==> src/rtl/uart_tx_fifo.sv <==
// -----------------------------------------------------------------------------
// uart_tx_fifo
//   Synchronous transmit FIFO between the bus TX-data register write and the
//   UART transmitter. Bytes written by the bus are queued. The head byte is
//   presented on a registered dout one cycle after an accepted read strobe.
//
// Ports
//   clk        in   system clock, rising edge
//   reset_n    in   asynchronous, active-low reset
//   flush      in   synchronous clear of contents, pointers and flags
//   wdata      in   byte to write
//   we         in   write strobe, active-high, one byte per cycle
//   re_n       in   read strobe, active-low
//   dout       out  registered head byte (holds between reads)
//   empty      out  no bytes stored
//   full       out  DEPTH bytes stored
//   afull      out  count >= AFULL_LEVEL
//   count      out  bytes stored, 0..DEPTH
//   overflow   out  sticky: write attempted while full
//   underflow  out  sticky: read attempted while empty
//   clr_flags  in   synchronous clear of overflow/underflow
// -----------------------------------------------------------------------------
module uart_tx_fifo #(
  parameter int DATA_WIDTH  = 8,
  parameter int ADDR_WIDTH  = 4,
  parameter int AFULL_LEVEL = 12
) (
  input  logic                  clk,
  input  logic                  reset_n,
  input  logic                  flush,
  input  logic [DATA_WIDTH-1:0] wdata,
  input  logic                  we,
  input  logic                  re_n,
  output logic [DATA_WIDTH-1:0] dout,
  output logic                  empty,
  output logic                  full,
  output logic                  afull,
  output logic [ADDR_WIDTH:0]   count,
  output logic                  overflow,
  output logic                  underflow,
  input  logic                  clr_flags
);

  localparam int DEPTH = 2 ** ADDR_WIDTH;

  localparam logic [ADDR_WIDTH:0]   DEPTH_CNT = {1'b1, {ADDR_WIDTH{1'b0}}};
  localparam logic [ADDR_WIDTH:0]   AFULL_CNT = AFULL_LEVEL[ADDR_WIDTH:0];
  localparam logic [ADDR_WIDTH:0]   CNT_ONE   = {{ADDR_WIDTH{1'b0}}, 1'b1};
  localparam logic [ADDR_WIDTH-1:0] PTR_ONE   = {{(ADDR_WIDTH-1){1'b0}}, 1'b1};

  logic [DATA_WIDTH-1:0] mem [DEPTH];
  logic [ADDR_WIDTH-1:0] wr_ptr;
  logic [ADDR_WIDTH-1:0] rd_ptr;

  logic                rd_acc;
  logic                wr_acc;
  logic                rd_err;
  logic                wr_err;
  logic [ADDR_WIDTH:0] rd_inc;

  // The read is decided first; a write into a full FIFO is accepted when the
  // same edge also pops a byte, so the full test uses the post-read count.
  assign rd_acc = ~re_n & (count != '0);
  assign rd_err = ~re_n & (count == '0);
  assign rd_inc = {{ADDR_WIDTH{1'b0}}, rd_acc};
  assign wr_acc = we & ((count - rd_inc) != DEPTH_CNT);
  assign wr_err = we & ~wr_acc;

  // Status decoded straight from the registered count.
  assign empty = (count == '0);
  assign full  = (count == DEPTH_CNT);
  assign afull = (count >= AFULL_CNT);

  // NOTE: the storage array has no reset; stale entries are never visible
  // because dout only loads from slots that count says are occupied.
  always_ff @(posedge clk) begin
    if (!flush && wr_acc) begin
      mem[wr_ptr] <= wdata;
    end
  end

  // NOTE: all state below uses non-blocking assignments so every register
  // sees the pre-edge values of its neighbours (e.g. dout reads the old rd_ptr).
  always_ff @(posedge clk or negedge reset_n) begin
    if (!reset_n) begin
      wr_ptr    <= '0;
      rd_ptr    <= '0;
      count     <= '0;
      dout      <= '0;
      overflow  <= 1'b0;
      underflow <= 1'b0;
    end else if (flush) begin
      wr_ptr    <= '0;
      rd_ptr    <= '0;
      count     <= '0;
      dout      <= '0;
      overflow  <= 1'b0;
      underflow <= 1'b0;
    end else begin
      if (rd_acc) begin
        dout   <= mem[rd_ptr];
        rd_ptr <= rd_ptr + PTR_ONE;
      end
      if (wr_acc) begin
        wr_ptr <= wr_ptr + PTR_ONE;
      end

      unique case ({wr_acc, rd_acc})
        2'b10:   count <= count + CNT_ONE;
        2'b01:   count <= count - CNT_ONE;
        default: count <= count;
      endcase

      // A new error event in the same cycle beats clr_flags.
      if (wr_err) begin
        overflow <= 1'b1;
      end else if (clr_flags) begin
        overflow <= 1'b0;
      end

      if (rd_err) begin
        underflow <= 1'b1;
      end else if (clr_flags) begin
        underflow <= 1'b0;
      end
    end
  end

endmodule

==> config.mk <==
export PLATFORM = asap7
export DESIGN_NAME = uart_tx_fifo
export DESIGN_NICKNAME = d
export VERILOG_FILES = /design/src/rtl/uart_tx_fifo.sv
export SDC_FILE = /design/constraint.sdc
export NUM_CORES = 1
export LEC_CHECK = 0
export BUFFER_PORTS_ARGS = -buffer_cell BUFx2_ASAP7_75t_R
export CORE_MARGIN = 2
export CORE_UTILIZATION = 63
export CORNER = BC
export CTS_BUF_LIST = BUFx2_ASAP7_75t_R BUFx4_ASAP7_75t_R BUFx8_ASAP7_75t_R
export CTS_CLUSTER_SIZE = 20
export DETAILED_ROUTE_END_ITERATION = 10
export PLACE_DENSITY_LB_ADDON = 0.05
export SLEW_MARGIN = 20
export SYNTH_ARGS = -nofsm -noshare
export SYNTH_HDL_FRONTEND = slang
export SYNTH_SLANG_ARGS = --single-unit
==> constraint.sdc <==
# times in ps, capacitances in fF
create_clock -name clk -period 327 [get_ports clk]
set_input_delay 32.7 -clock clk [delete_from_list [all_inputs] [get_ports clk]]
set_output_delay 32.7 -clock clk [all_outputs]
set_load 2 [all_outputs]
==> metrics.md, run 1 <==
| Metric | Value |
|---|---|
| Status | finished clean |
| Crit. End Element | flip-flop |
| Hold-fix buffers at CTS | 5 |
| Tot GR Track Use | 0.0839 |
| Per-cell routed wire length | 2.15 um |
| Setup violators final | 0 |
| Sequential share of the synthesized area | 0.434 |
| Setup TNS | 0 ps |
| Final hold violations | 0 |
| Row cnt | 47 |
| IO Port Bufs | 31 |
| Hpwl dp | 1.32 mm |
| Fillcell total | 865 |
| Drt first pass iters | 4 |
| Clk pwr share | 0.233 |
| DRT iter0 DRCs | 213 |
| Peak supply drop | 8.76 mV |
| Nets | 826 |
| Sequential power share | 0.426 |
| Post-synth top flop | DFFHQNx1 |
| Final antenna-violating net count | 0 |
| Max Cap Viol | 0 |
| Syn avg cell area | 0.133 um^2 |
| Slew Viols, Final | 0 |
| Post-CTS resize count | 0 |
| Setup CP Type | flip-flop to flip-flop |
| Peak Freq | 3280 MHz |
| Psw | 795 uW |
| Clock-pin slew on the worst setup and hold paths | 14 ps |
| Root Buffer | BUFx4 |
| Static leakage | 69.2 nW |
| Share of the synthesized area in the top cell type | 0.352 |
| Yosys top cell by area | DFFHQNx1 |
| RSZ-0062 raised after global routing | false |
| Worst rel slew slack | 0.601 |
| Starting Density | 0.647 |
| CTS tree | built |
| Reg2reg setup slack | 22 ps |
| H-tree depth | 4 |
| Distinct cell type count after synthesis | 39 |
| CTS Sinks | 151 |
| Tcrit/Tclk final | 0.933 |
| DRC Markers | 0 |
| Die Wd | 17.0 um |
| Async set-reset flop share out of synthesis | 0.152 |
| Worst hold path type | input port to asynchronous set/reset pin |
| Setup bufs post-CTS | 0 |
| Syn Std Cell Area | 106 um^2 |
| I/O Pins | 32 |
| YS warnings | 1 |
| Dominant cells by area after synthesis | DFFHQNx1, NAND2x1, DFFASRHQNx1 |
| FF-to-FF End | count[3] |
| Seq cells post-synth | 151 |
| Via/cell ratio | 7.50 |
| Overflow after GRT | 0 |
| Post-Synthesis Cells | 799 |
| CP Max Fanout | 7 |
| Area of the die | 288 um^2 |
| Chip Height | 17.0 um |
| Area grow syn2layout | 4.14% |
| ANT cells | 0 |
| Worst-Skew Late Latency | 58 ps |
| Inst Count DP | 880 |
| Final Hold Slack | 3.62 ps |
| Layout cell share with drive strength beyond 1 | 0.277 |
| Pre-CTS setup slack | 24.7 ps |
| Global-route wire length before repair | 3.10 mm |
| Setup WS post-layout | 22.0 ps |
| Fin util | 0.674 |
| Routed WL | 1.98 mm |
| FF-to-FF Start | count[2] |
| Req. time, crit path | 373 ps |
| Max Root-Sink Buffers | 2 |
| Final Non-Filler Cells | 917 |
| Pwr dens | 21,100 mW/mm^2 |
| Slew @ Worst Pin | 128 ps |
| Tmin final | 305 ps |
| Pin count of the biggest net entering global routing | 76 |
| Worst setup SP type | flip-flop |
| Core area | 164 um^2 |
| Number of global-route vias before repair | 6,151 |
| Final estimated routing congestion in global placement | 0.555 |
| Sw Ratio | 0.341 |
| Register-to-Register Path Depth | 10 |
| Clk_skew | 3.97 ps |
| P_int | 1.54 mW |
| Via count | 6,882 |
| Gate power share | 0.341 |
| Data arrival, critical path | 351 ps |
| TritonCTS Buffers | 17 |
[power by group through the flow]
stage	Sequential (mW)	Combinational [mW]	Clock (mW)
6_report	0.994	0.795	0.545
5_1_grt	1.00	0.827	0.567
4_1_cts	0.994	0.794	0.549
3_5_place_dp	1.02	0.790	0
3_3_place_gp	1.01	0.782	0
2_1_floorplan	0.992	0.723	0
[cell usage in the layout, fill, tap and decap left out, drive strengths merged, types with 9 or more instances in the layout]
master / count
OA21: 71
NAND2: 164
OA211: 38
TIEHI: 23
AND2: 13
OR3: 9
OR4: 14
NOR2: 71
BUF: 58
AO33: 14
DFFASRHQN: 23
DFFHQN: 128
INV: 78
AO21: 67
[registers in the layout, summed over array words and instances, names as in the netlist]
register / flops
mem: 128
dout: 8
count: 5
rd_ptr: 4
wr_ptr: 4
overflow: 1
underflow: 1
[worst max-delay path, cell delays in order, from the launching register on]
cell and delay (ps):
DFFASRHQNx1 63, AND5x2 38, OR2x4 27, NOR2x1 18, FAx1 22, INVx1 17, FAx1 21, OR2x2 23
OA33x2 26, XNOR2x2 21, AND2x2 14
[cell usage after synthesis, types with 2 or more instances]
library cell,n
BUFx6f,8
NOR2x1,71
DFFASRHQNx1,23
OR4x2,3
BUFx4,2
OA21x2,71
AO21x1,67
OA211x2,38
OR4x1,11
OR2x2,3
DFFHQNx1,128
FAx1,2
AND2x2,13
AO221x1,7
XNOR2x2,8
AND3x1,6
AO22x1,2
INVx1,66
BUFx12f,3
AND4x1,8
BUFx2,36
BUFx3,19
OR5x1,5
OR3x1,8
AO33x2,14
NAND2x1,164
[per-layer routing]
metal | vias to the layer above | global-route usage | wire length (um)
M7 | - | 0 | 0
M2 | 3763 | 0.188 | 755
M3 | 413 | 0.176 | 982
M5 | 0 | 0.0205 | 52
M6 | 0 | 0 | 0
M4 | 51 | 0.0209 | 186
M1 | 2655 | - | -
[worst max path at each step]
stage	start	to	slack, ps	depth (start not counted)
final	count[2]	count[3]	22	10
after global routing	count[2]	count[3]	15	10
after CTS	count[2]	count[3]	24	10
after detailed placement	count[2]	count[3]	25	10
after global placement	count[2]	count[3]	35	10
after floorplan	count[1]	count[3]	41	10
[metrics by stage]
step / total power [mW] / area (um^2)
3_5_place_dp: 1.81 / 106
2_1_floorplan: 1.71 / 107
6_report: 2.33 / 110
4_1_cts: 2.34 / 110
3_3_place_gp: 1.80 / 106
5_1_grt: 2.40 / 110
[final cells by class]
type / instances / area [um^2] / area share
clock buffers: 20 / 3.25 / 0.0294
clock inverters: 12 / 0.948 / 0.00858
inverters: 66 / 2.90 / 0.0263
multi-input cells: 513 / 50.6 / 0.458
flip-flops and latches: 151 / 46.0 / 0.417
well taps: 94 / 2.74 / 0.0248
tie cells: 23 / 1.01 / 0.00911
repair buffers: 38 / 2.92 / 0.0264
[kinds of logic after synthesis]
| kind of cell | count (synthesis) | synth area share |
|---|---|---|
| simple gates | 298 | 0.256 |
| fa+ha+maj | 2 | 0.00385 |
| compound gates | 204 | 0.204 |
| buf+inv | 134 | 0.0880 |
| other cells | 1 | 0.000413 |
| xor+xnor | 9 | 0.0138 |
| flops | 151 | 0.434 |
Power figures use the tool's default switching activity.
==> inputs of run 2 (changes only) <==
--- a/config.mk
+++ b/config.mk
@@ -6,8 +6,10 @@
 export NUM_CORES = 1
 export LEC_CHECK = 0
 export BUFFER_PORTS_ARGS = -buffer_cell BUFx2_ASAP7_75t_R
+export CELL_PAD_IN_SITES_DETAIL_PLACEMENT = 1
+export CELL_PAD_IN_SITES_GLOBAL_PLACEMENT = 1
 export CORE_MARGIN = 2
-export CORE_UTILIZATION = 63
+export CORE_UTILIZATION = 51
 export CORNER = BC
 export CTS_BUF_LIST = BUFx2_ASAP7_75t_R BUFx4_ASAP7_75t_R BUFx8_ASAP7_75t_R
 export CTS_CLUSTER_SIZE = 20
==> metrics.md, run 2 (synthesized netlist as in run 1, its figures left out) <==
| Metric | Value |
|---|---|
| Clk_skew | 5.12 ps (was 3.97 ps) |
| Clock-pin slew on the worst setup and hold paths | 15 ps (was 14 ps) |
| Starting Density | 0.526 (was 0.647) |
| Static leakage | 69.7 nW (was 69.2 nW) |
| Tot GR Track Use | 0.0785 (was 0.0839) |
| ANT cells | 0 (unchanged) |
| Via/cell ratio | 7.36 (was 7.50) |
| Area grow syn2layout | 5.05% (was 4.14%) |
| Tcrit/Tclk final | 0.929 (was 0.933) |
| Routed WL | 2.19 mm (was 1.98 mm) |
| Layout cell share with drive strength beyond 1 | 0.278 (was 0.277) |
| Max Cap Viol | 0 (unchanged) |
| Final hold violations | 0 (unchanged) |
| Final antenna-violating net count | 0 (unchanged) |
| Req. time, crit path | 372 ps (was 373 ps) |
| Worst rel slew slack | 0.421 (was 0.601) |
| DRT iter0 DRCs | 126 (was 213) |
| CTS Sinks | 151 (unchanged) |
| RSZ-0062 raised after global routing | false (unchanged) |
| Root Buffer | BUFx4 (unchanged) |
| Setup CP Type | flip-flop to flip-flop (unchanged) |
| Pin count of the biggest net entering global routing | 76 (unchanged) |
| Pwr dens | 21,500 mW/mm^2 (was 21,100 mW/mm^2) |
| Crit. End Element | flip-flop (unchanged) |
| Slew @ Worst Pin | 185 ps (was 128 ps) |
| Setup violators final | 0 (unchanged) |
| Largest regs | mem (128), dout (8), count (5) (unchanged) |
| TritonCTS Buffers | 17 (unchanged) |
| Max reg flops | 128 (unchanged) |
| IO Port Bufs | 31 (unchanged) |
| Number of global-route vias before repair | 6,581 (was 6,151) |
| Worst-Skew Late Latency | 59 ps (was 58 ps) |
| CP Max Fanout | 7 (unchanged) |
| Row cnt | 52 (was 47) |
| I/O Pins | 32 (unchanged) |
| Slew Viols, Final | 0 (unchanged) |
| Per-cell routed wire length | 2.35 um (was 2.15 um) |
| Global-route wire length before repair | 3.45 mm (was 3.10 mm) |
| Peak supply drop | 5.17 mV (was 8.76 mV) |
| Commonest non-fill, non-tap cell in the layout | NAND2x1 (unchanged) |
| Overflow after GRT | 0 (unchanged) |
| Data arrival, critical path | 348 ps (was 351 ps) |
| Hpwl dp | 1.51 mm (was 1.32 mm) |
| Chip Height | 18.4 um (was 17.0 um) |
| Core area | 202 um^2 (was 164 um^2) |
| Worst hold path type | input port to flip-flop (was input port to asynchronous set/reset pin) |
| Drt first pass iters | 4 (unchanged) |
| Die Wd | 18.4 um (was 17.0 um) |
| Worst setup SP type | flip-flop (unchanged) |
| CTS tree | built (unchanged) |
| Final estimated routing congestion in global placement | 0.548 (was 0.555) |
| Peak Freq | 3290 MHz (was 3280 MHz) |
| DRC Markers | 0 (unchanged) |
| Setup bufs post-CTS | 0 (unchanged) |
| Most frequent cells in the layout | NAND2x1, DFFHQNx1, NOR2x1, OA21x2, AO21x1 (unchanged) |
| H-tree depth | 4 (unchanged) |
| Max Root-Sink Buffers | 2 (unchanged) |
| Area of the die | 339 um^2 (was 288 um^2) |
| Via count | 6,833 (was 6,882) |
| Setup TNS | 0 ps (unchanged) |
| Largest reg by FF count | mem (unchanged) |
| Status | finished clean (unchanged) |
| Power Total | 2.40 mW (was 2.33 mW) |
| Tmin final | 304 ps (was 305 ps) |
| Nets | 827 (was 826) |
-- run 2: area by class of cell --
class	count	area [um^2]
Timing Repair Buffer	39	3.02
Sequential cell	151	46.0
Inverter	66	2.90
Tap cell	104	3.03
Clock inverter	12	1.34
Tie cell	23	1.01
Fill cell	1407	90.3
Clock buffer	20	3.43
Multi-Input combinational cell	513	50.6
-- run 2: final timing paths --
kind | start | end | slack (ps) | cells after the start
max in group asynchronous | reset_n | dout[6] | 295 | 3
min in group asynchronous | reset_n | count[4] | 6 | 3
hold / removal | we | overflow | 5 | 3
setup reg to reg | count[2] | count[3] | 23 | 10
hold reg to reg | mem[7][4] | mem[7][4] | 45 | 2
setup / recovery | count[2] | count[3] | 23 | 10
-- run 2: routing by layer --
| layer | share of wire | wire length, um | vias to the layer above | track usage |
|---|---|---|---|---|
| M7 | 0 | 0 | - | 0 |
| M6 | 0 | 0 | 0 | 0 |
| M5 | 0.016 | 34 | 0 | 0.0163 |
| M4 | 0.060 | 131 | 31 | 0.0237 |
| M3 | 0.51 | 1120 | 236 | 0.169 |
| M2 | 0.41 | 897 | 3909 | 0.170 |
| M1 | - | - | 2657 | - |
-- run 2: worst max-delay path: stages (launching register included) --
cell,delay (ps)
DFFASRHQNx1,63
AND5x2,39
OR2x4,28
NOR2x1,17
FAx1,22
INVx1,17
FAx1,21
OR2x2,22
OA33x2,26
XNOR2x2,21
AND2x2,14
-- run 2: power by group --
group	switching [mW]	internal, mW	leakage, nW
Sequential	0.113	0.880	19.3
Combinational	0.423	0.391	46.6
Clock	0.293	0.295	3.84
Total	0.829	1.57	69.7
-- run 2: stage by stage --
step / hold slack (ps) / cell area (um^2) / setup WS, ps / util / std cells
after global placement: 44.9 / 106 / 34.3 / 0.527 / 892
final: 5.09 / 111 / 23.2 / 0.552 / 928
after global routing: 2.02 / 111 / 15.2 / 0.552 / 928
after CTS: 1.52 / 111 / 24.2 / 0.552 / 927
after detailed placement: 44.9 / 106 / 28.2 / 0.527 / 892
after floorplan: 15.8 / 107 / 41.5 / - / 821
-- run 2: repair_timing --
action                                  CTS  global route
endpoints found under the setup margin    0             0
endpoints found under the hold margin    24             1
resized for setup                         0             0
hold buffers                              3             1
==> inputs of run 3 (changes only) <==
==> constraint.sdc (replaced) <==
# times in ps, capacitances in fF
create_clock -name clk -period 330 [get_ports clk]
set_input_delay 33 -clock clk [delete_from_list [all_inputs] [get_ports clk]]
set_output_delay 33 -clock clk [all_outputs]
set_load 2 [all_outputs]
==> metrics.md, run 3 (synthesized netlist as in run 1, its figures left out) <==
| Metric | Value |
|---|---|
| Sw Ratio | 0.343 (was 0.346) |
| Peak supply drop | 4.99 mV (was 5.17 mV) |
| M4 wirelength from detailed routing | 152 um (was 131 um) |
| Crit path top cell by count | FAx1 (unchanged) |
| Tot GR Track Use | 0.0793 (was 0.0785) |
| Largest regs | mem (128), dout (8), count (5) (unchanged) |
| DRT M2 WL | 896 um (was 897 um) |
| Clock-pin slew on the worst setup and hold paths | 14 ps (was 15 ps) |
| CP Max Fanout | 7 (unchanged) |
| CTS tree | built (unchanged) |
| Final Hold Slack | 3.49 ps (was 5.09 ps) |
| Drt first pass iters | 4 (unchanged) |
| Worst path bufs/invs | 1 (unchanged) |
| Psw | 806 uW (was 829 uW) |
| Number of global-route vias before repair | 6,640 (was 6,581) |
| Starting Density | 0.526 (unchanged) |
| P_int | 1.55 mW (was 1.57 mW) |
| Root Buffer | BUFx4 (unchanged) |
| RSZ-0062 raised after global routing | false (unchanged) |
| Tcrit/Tclk final | 0.925 (was 0.929) |
| Slowest cell on crit path | DFFASRHQNx1 (unchanged) |
| Pwr dens | 21,200 mW/mm^2 (was 21,500 mW/mm^2) |
| Max Cap Viol | 0 (unchanged) |
| Power Total | 2.35 mW (was 2.40 mW) |
| Worst rel slew slack | 0.587 (was 0.421) |
| Most frequent cells in the layout | NAND2x1, DFFHQNx1, NOR2x1, OA21x2, AO21x1 (unchanged) |
| Slew Viols, Final | 0 (unchanged) |
| Clk pwr share | 0.240 (was 0.246) |
| Largest reg by FF count | mem (unchanged) |
| Final estimated routing congestion in global placement | 0.550 (was 0.548) |
| Status | finished clean (unchanged) |
| Final antenna-violating net count | 0 (unchanged) |
| Req. time, crit path | 375 ps (was 372 ps) |
| Via/cell ratio | 7.38 (was 7.36) |
| Die Wd | 18.4 um (unchanged) |
| Tmin final | 305 ps (was 304 ps) |
| M3 Wirelength | 1.12 mm (about the same) |
| Area of the die | 339 um^2 (unchanged) |
| Crit path largest cell delay | 64 ps (was 63 ps) |
| DRT iter0 DRCs | 157 (was 126) |
| Via count | 6,847 (was 6,833) |
| Hpwl dp | 1.52 mm (was 1.51 mm) |
| Worst-Skew Late Latency | 60 ps (was 59 ps) |
| Nets | 828 (was 827) |
| Pre-CTS setup slack | 30.0 ps (was 28.2 ps) |
| Setup TNS | 0 ps (unchanged) |
| Area grow syn2layout | 4.74% (was 5.05%) |
| I/O Pins | 32 (unchanged) |
| Core area | 202 um^2 (unchanged) |
| Per-cell routed wire length | 2.38 um (was 2.35 um) |
| Max Root-Sink Buffers | 2 (unchanged) |
| Setup CP Type | flip-flop to flip-flop (unchanged) |
| CTS Sinks | 151 (unchanged) |
| Row cnt | 52 (unchanged) |
| Slew @ Worst Pin | 132 ps (was 185 ps) |
| Data arrival, critical path | 350 ps (was 348 ps) |
| Fillcell total | 1,406 (was 1,407) |
| Pin count of the biggest net entering global routing | 76 (unchanged) |
| DRC Markers | 0 (unchanged) |
| Global-route wire length before repair | 3.48 mm (was 3.45 mm) |
| Overflow after GRT | 0 (unchanged) |
| Final hold violations | 0 (unchanged) |
| Crit-path leading delay family | simple AND/OR/NAND/NOR gates (unchanged) |
| Critical-path cell list | AND5x2 -> OR2x4 -> NOR2x1 -> FAx1 -> INVx1 -> FAx1 -> OR2x2 -> OA33x2 -> XNOR2x2 -> AND2x2 (unchanged) |
| H-tree depth | 4 (unchanged) |
| Sequential power share | 0.418 (was 0.415) |
| Layout cell share with drive strength beyond 1 | 0.278 (unchanged) |
| Worst hold path type | input port to flip-flop (unchanged) |
| Crit. End Element | flip-flop (unchanged) |
| Chip Height | 18.4 um (unchanged) |
| Setup WS post-layout | 24.7 ps (was 23.2 ps) |
| Peak Freq | 3280 MHz (was 3290 MHz) |
| Setup violators final | 0 (unchanged) |
| Routed WL | 2.21 mm (was 2.19 mm) |
| Gate power share | 0.341 (was 0.340) |
| Clk_skew | 5.47 ps (was 5.12 ps) |
| Worst setup SP type | flip-flop (unchanged) |
| Max reg flops | 128 (unchanged) |
| TritonCTS Buffers | 17 (unchanged) |
| IO Port Bufs | 31 (unchanged) |
| Commonest non-fill, non-tap cell in the layout | NAND2x1 (unchanged) |
| Static leakage | 69.6 nW (was 69.7 nW) |
| ANT cells | 0 (unchanged) |
## run 3: changes by cell type in the layout (fill, tap and decap cells not counted), sizes merged
cell,previous run,this run
INV,77,76
BUF,59,61
CKINVDC,1,0
## run 3: path summary, 6_finish.rpt
| kind | start | slack, ps | end | depth (start not counted) |
|---|---|---|---|---|
| max | count[2] | 25 | count[3] | 10 |
| min | clr_flags | 3 | overflow | 4 |
| min reg2reg | mem[1][5] | 46 | mem[1][5] | 2 |
| min in group asynchronous | reset_n | 8 | dout[0] | 4 |
| max in group asynchronous | reset_n | 268 | dout[4] | 5 |
| max reg2reg | count[2] | 25 | count[3] | 10 |
## run 3: timing repair
| item | CTS | global route |
|---|---|---|
| gates resized for setup | 0 | 0 |
| setup buffers | 0 | 0 |
| hold buffers | 5 | 0 |
| hold endpoints to repair | 24 | 0 |
## run 3: worst reg2reg max path, delay by kind of cell, from the launching register on
kind / cells / stage delay, ps
simple gates: 5 / 120
flops: 1 / 64
fa+ha+maj: 2 / 43
buf+inv: 1 / 17
xor+xnor: 1 / 22
compound gates: 1 / 26
## run 3: cell type report
type | count | area (um^2) | share of cell area
clock buffer | 21 | 3.50 | 0.0315
inverter | 66 | 2.90 | 0.0261
clock inverter | 10 | 0.875 | 0.00788
timing repair buffer | 40 | 3.09 | 0.0278
sequential | 151 | 46.0 | 0.415
tie | 23 | 1.01 | 0.00906
tap | 104 | 3.03 | 0.0273
multi-input combinational | 513 | 50.6 | 0.456
## run 3: power by group through the flow
stage	clock [mW]	combinational (mW)	sequential, mW
finish	0.565	0.804	0.985
global route	0.589	0.843	0.992
CTS	0.569	0.809	0.986
detailed placement	0	0.805	1.01
global placement	0	0.795	1.00
floorplan	0	0.716	0.983
## run 3: metal layers
layer	track usage	vias up	share of wire
M2	0.176	3895	0.41
M4	0.0227	28	0.069
M5	0.0166	3	0.015
M3	0.168	263	0.51
M7	0	-	0
M6	0	0	0.00045
M1	-	2658	-
## run 3: metrics by stage
| stage | std cells | util | cell area, um^2 |
|---|---|---|---|
| after global placement | 892 | 0.527 | 106 |
| final | 928 | 0.551 | 111 |
| after global routing | 928 | 0.551 | 111 |
| after CTS | 928 | 0.551 | 111 |
| after detailed placement | 892 | 0.527 | 106 |
| after floorplan | 821 | - | 107 |
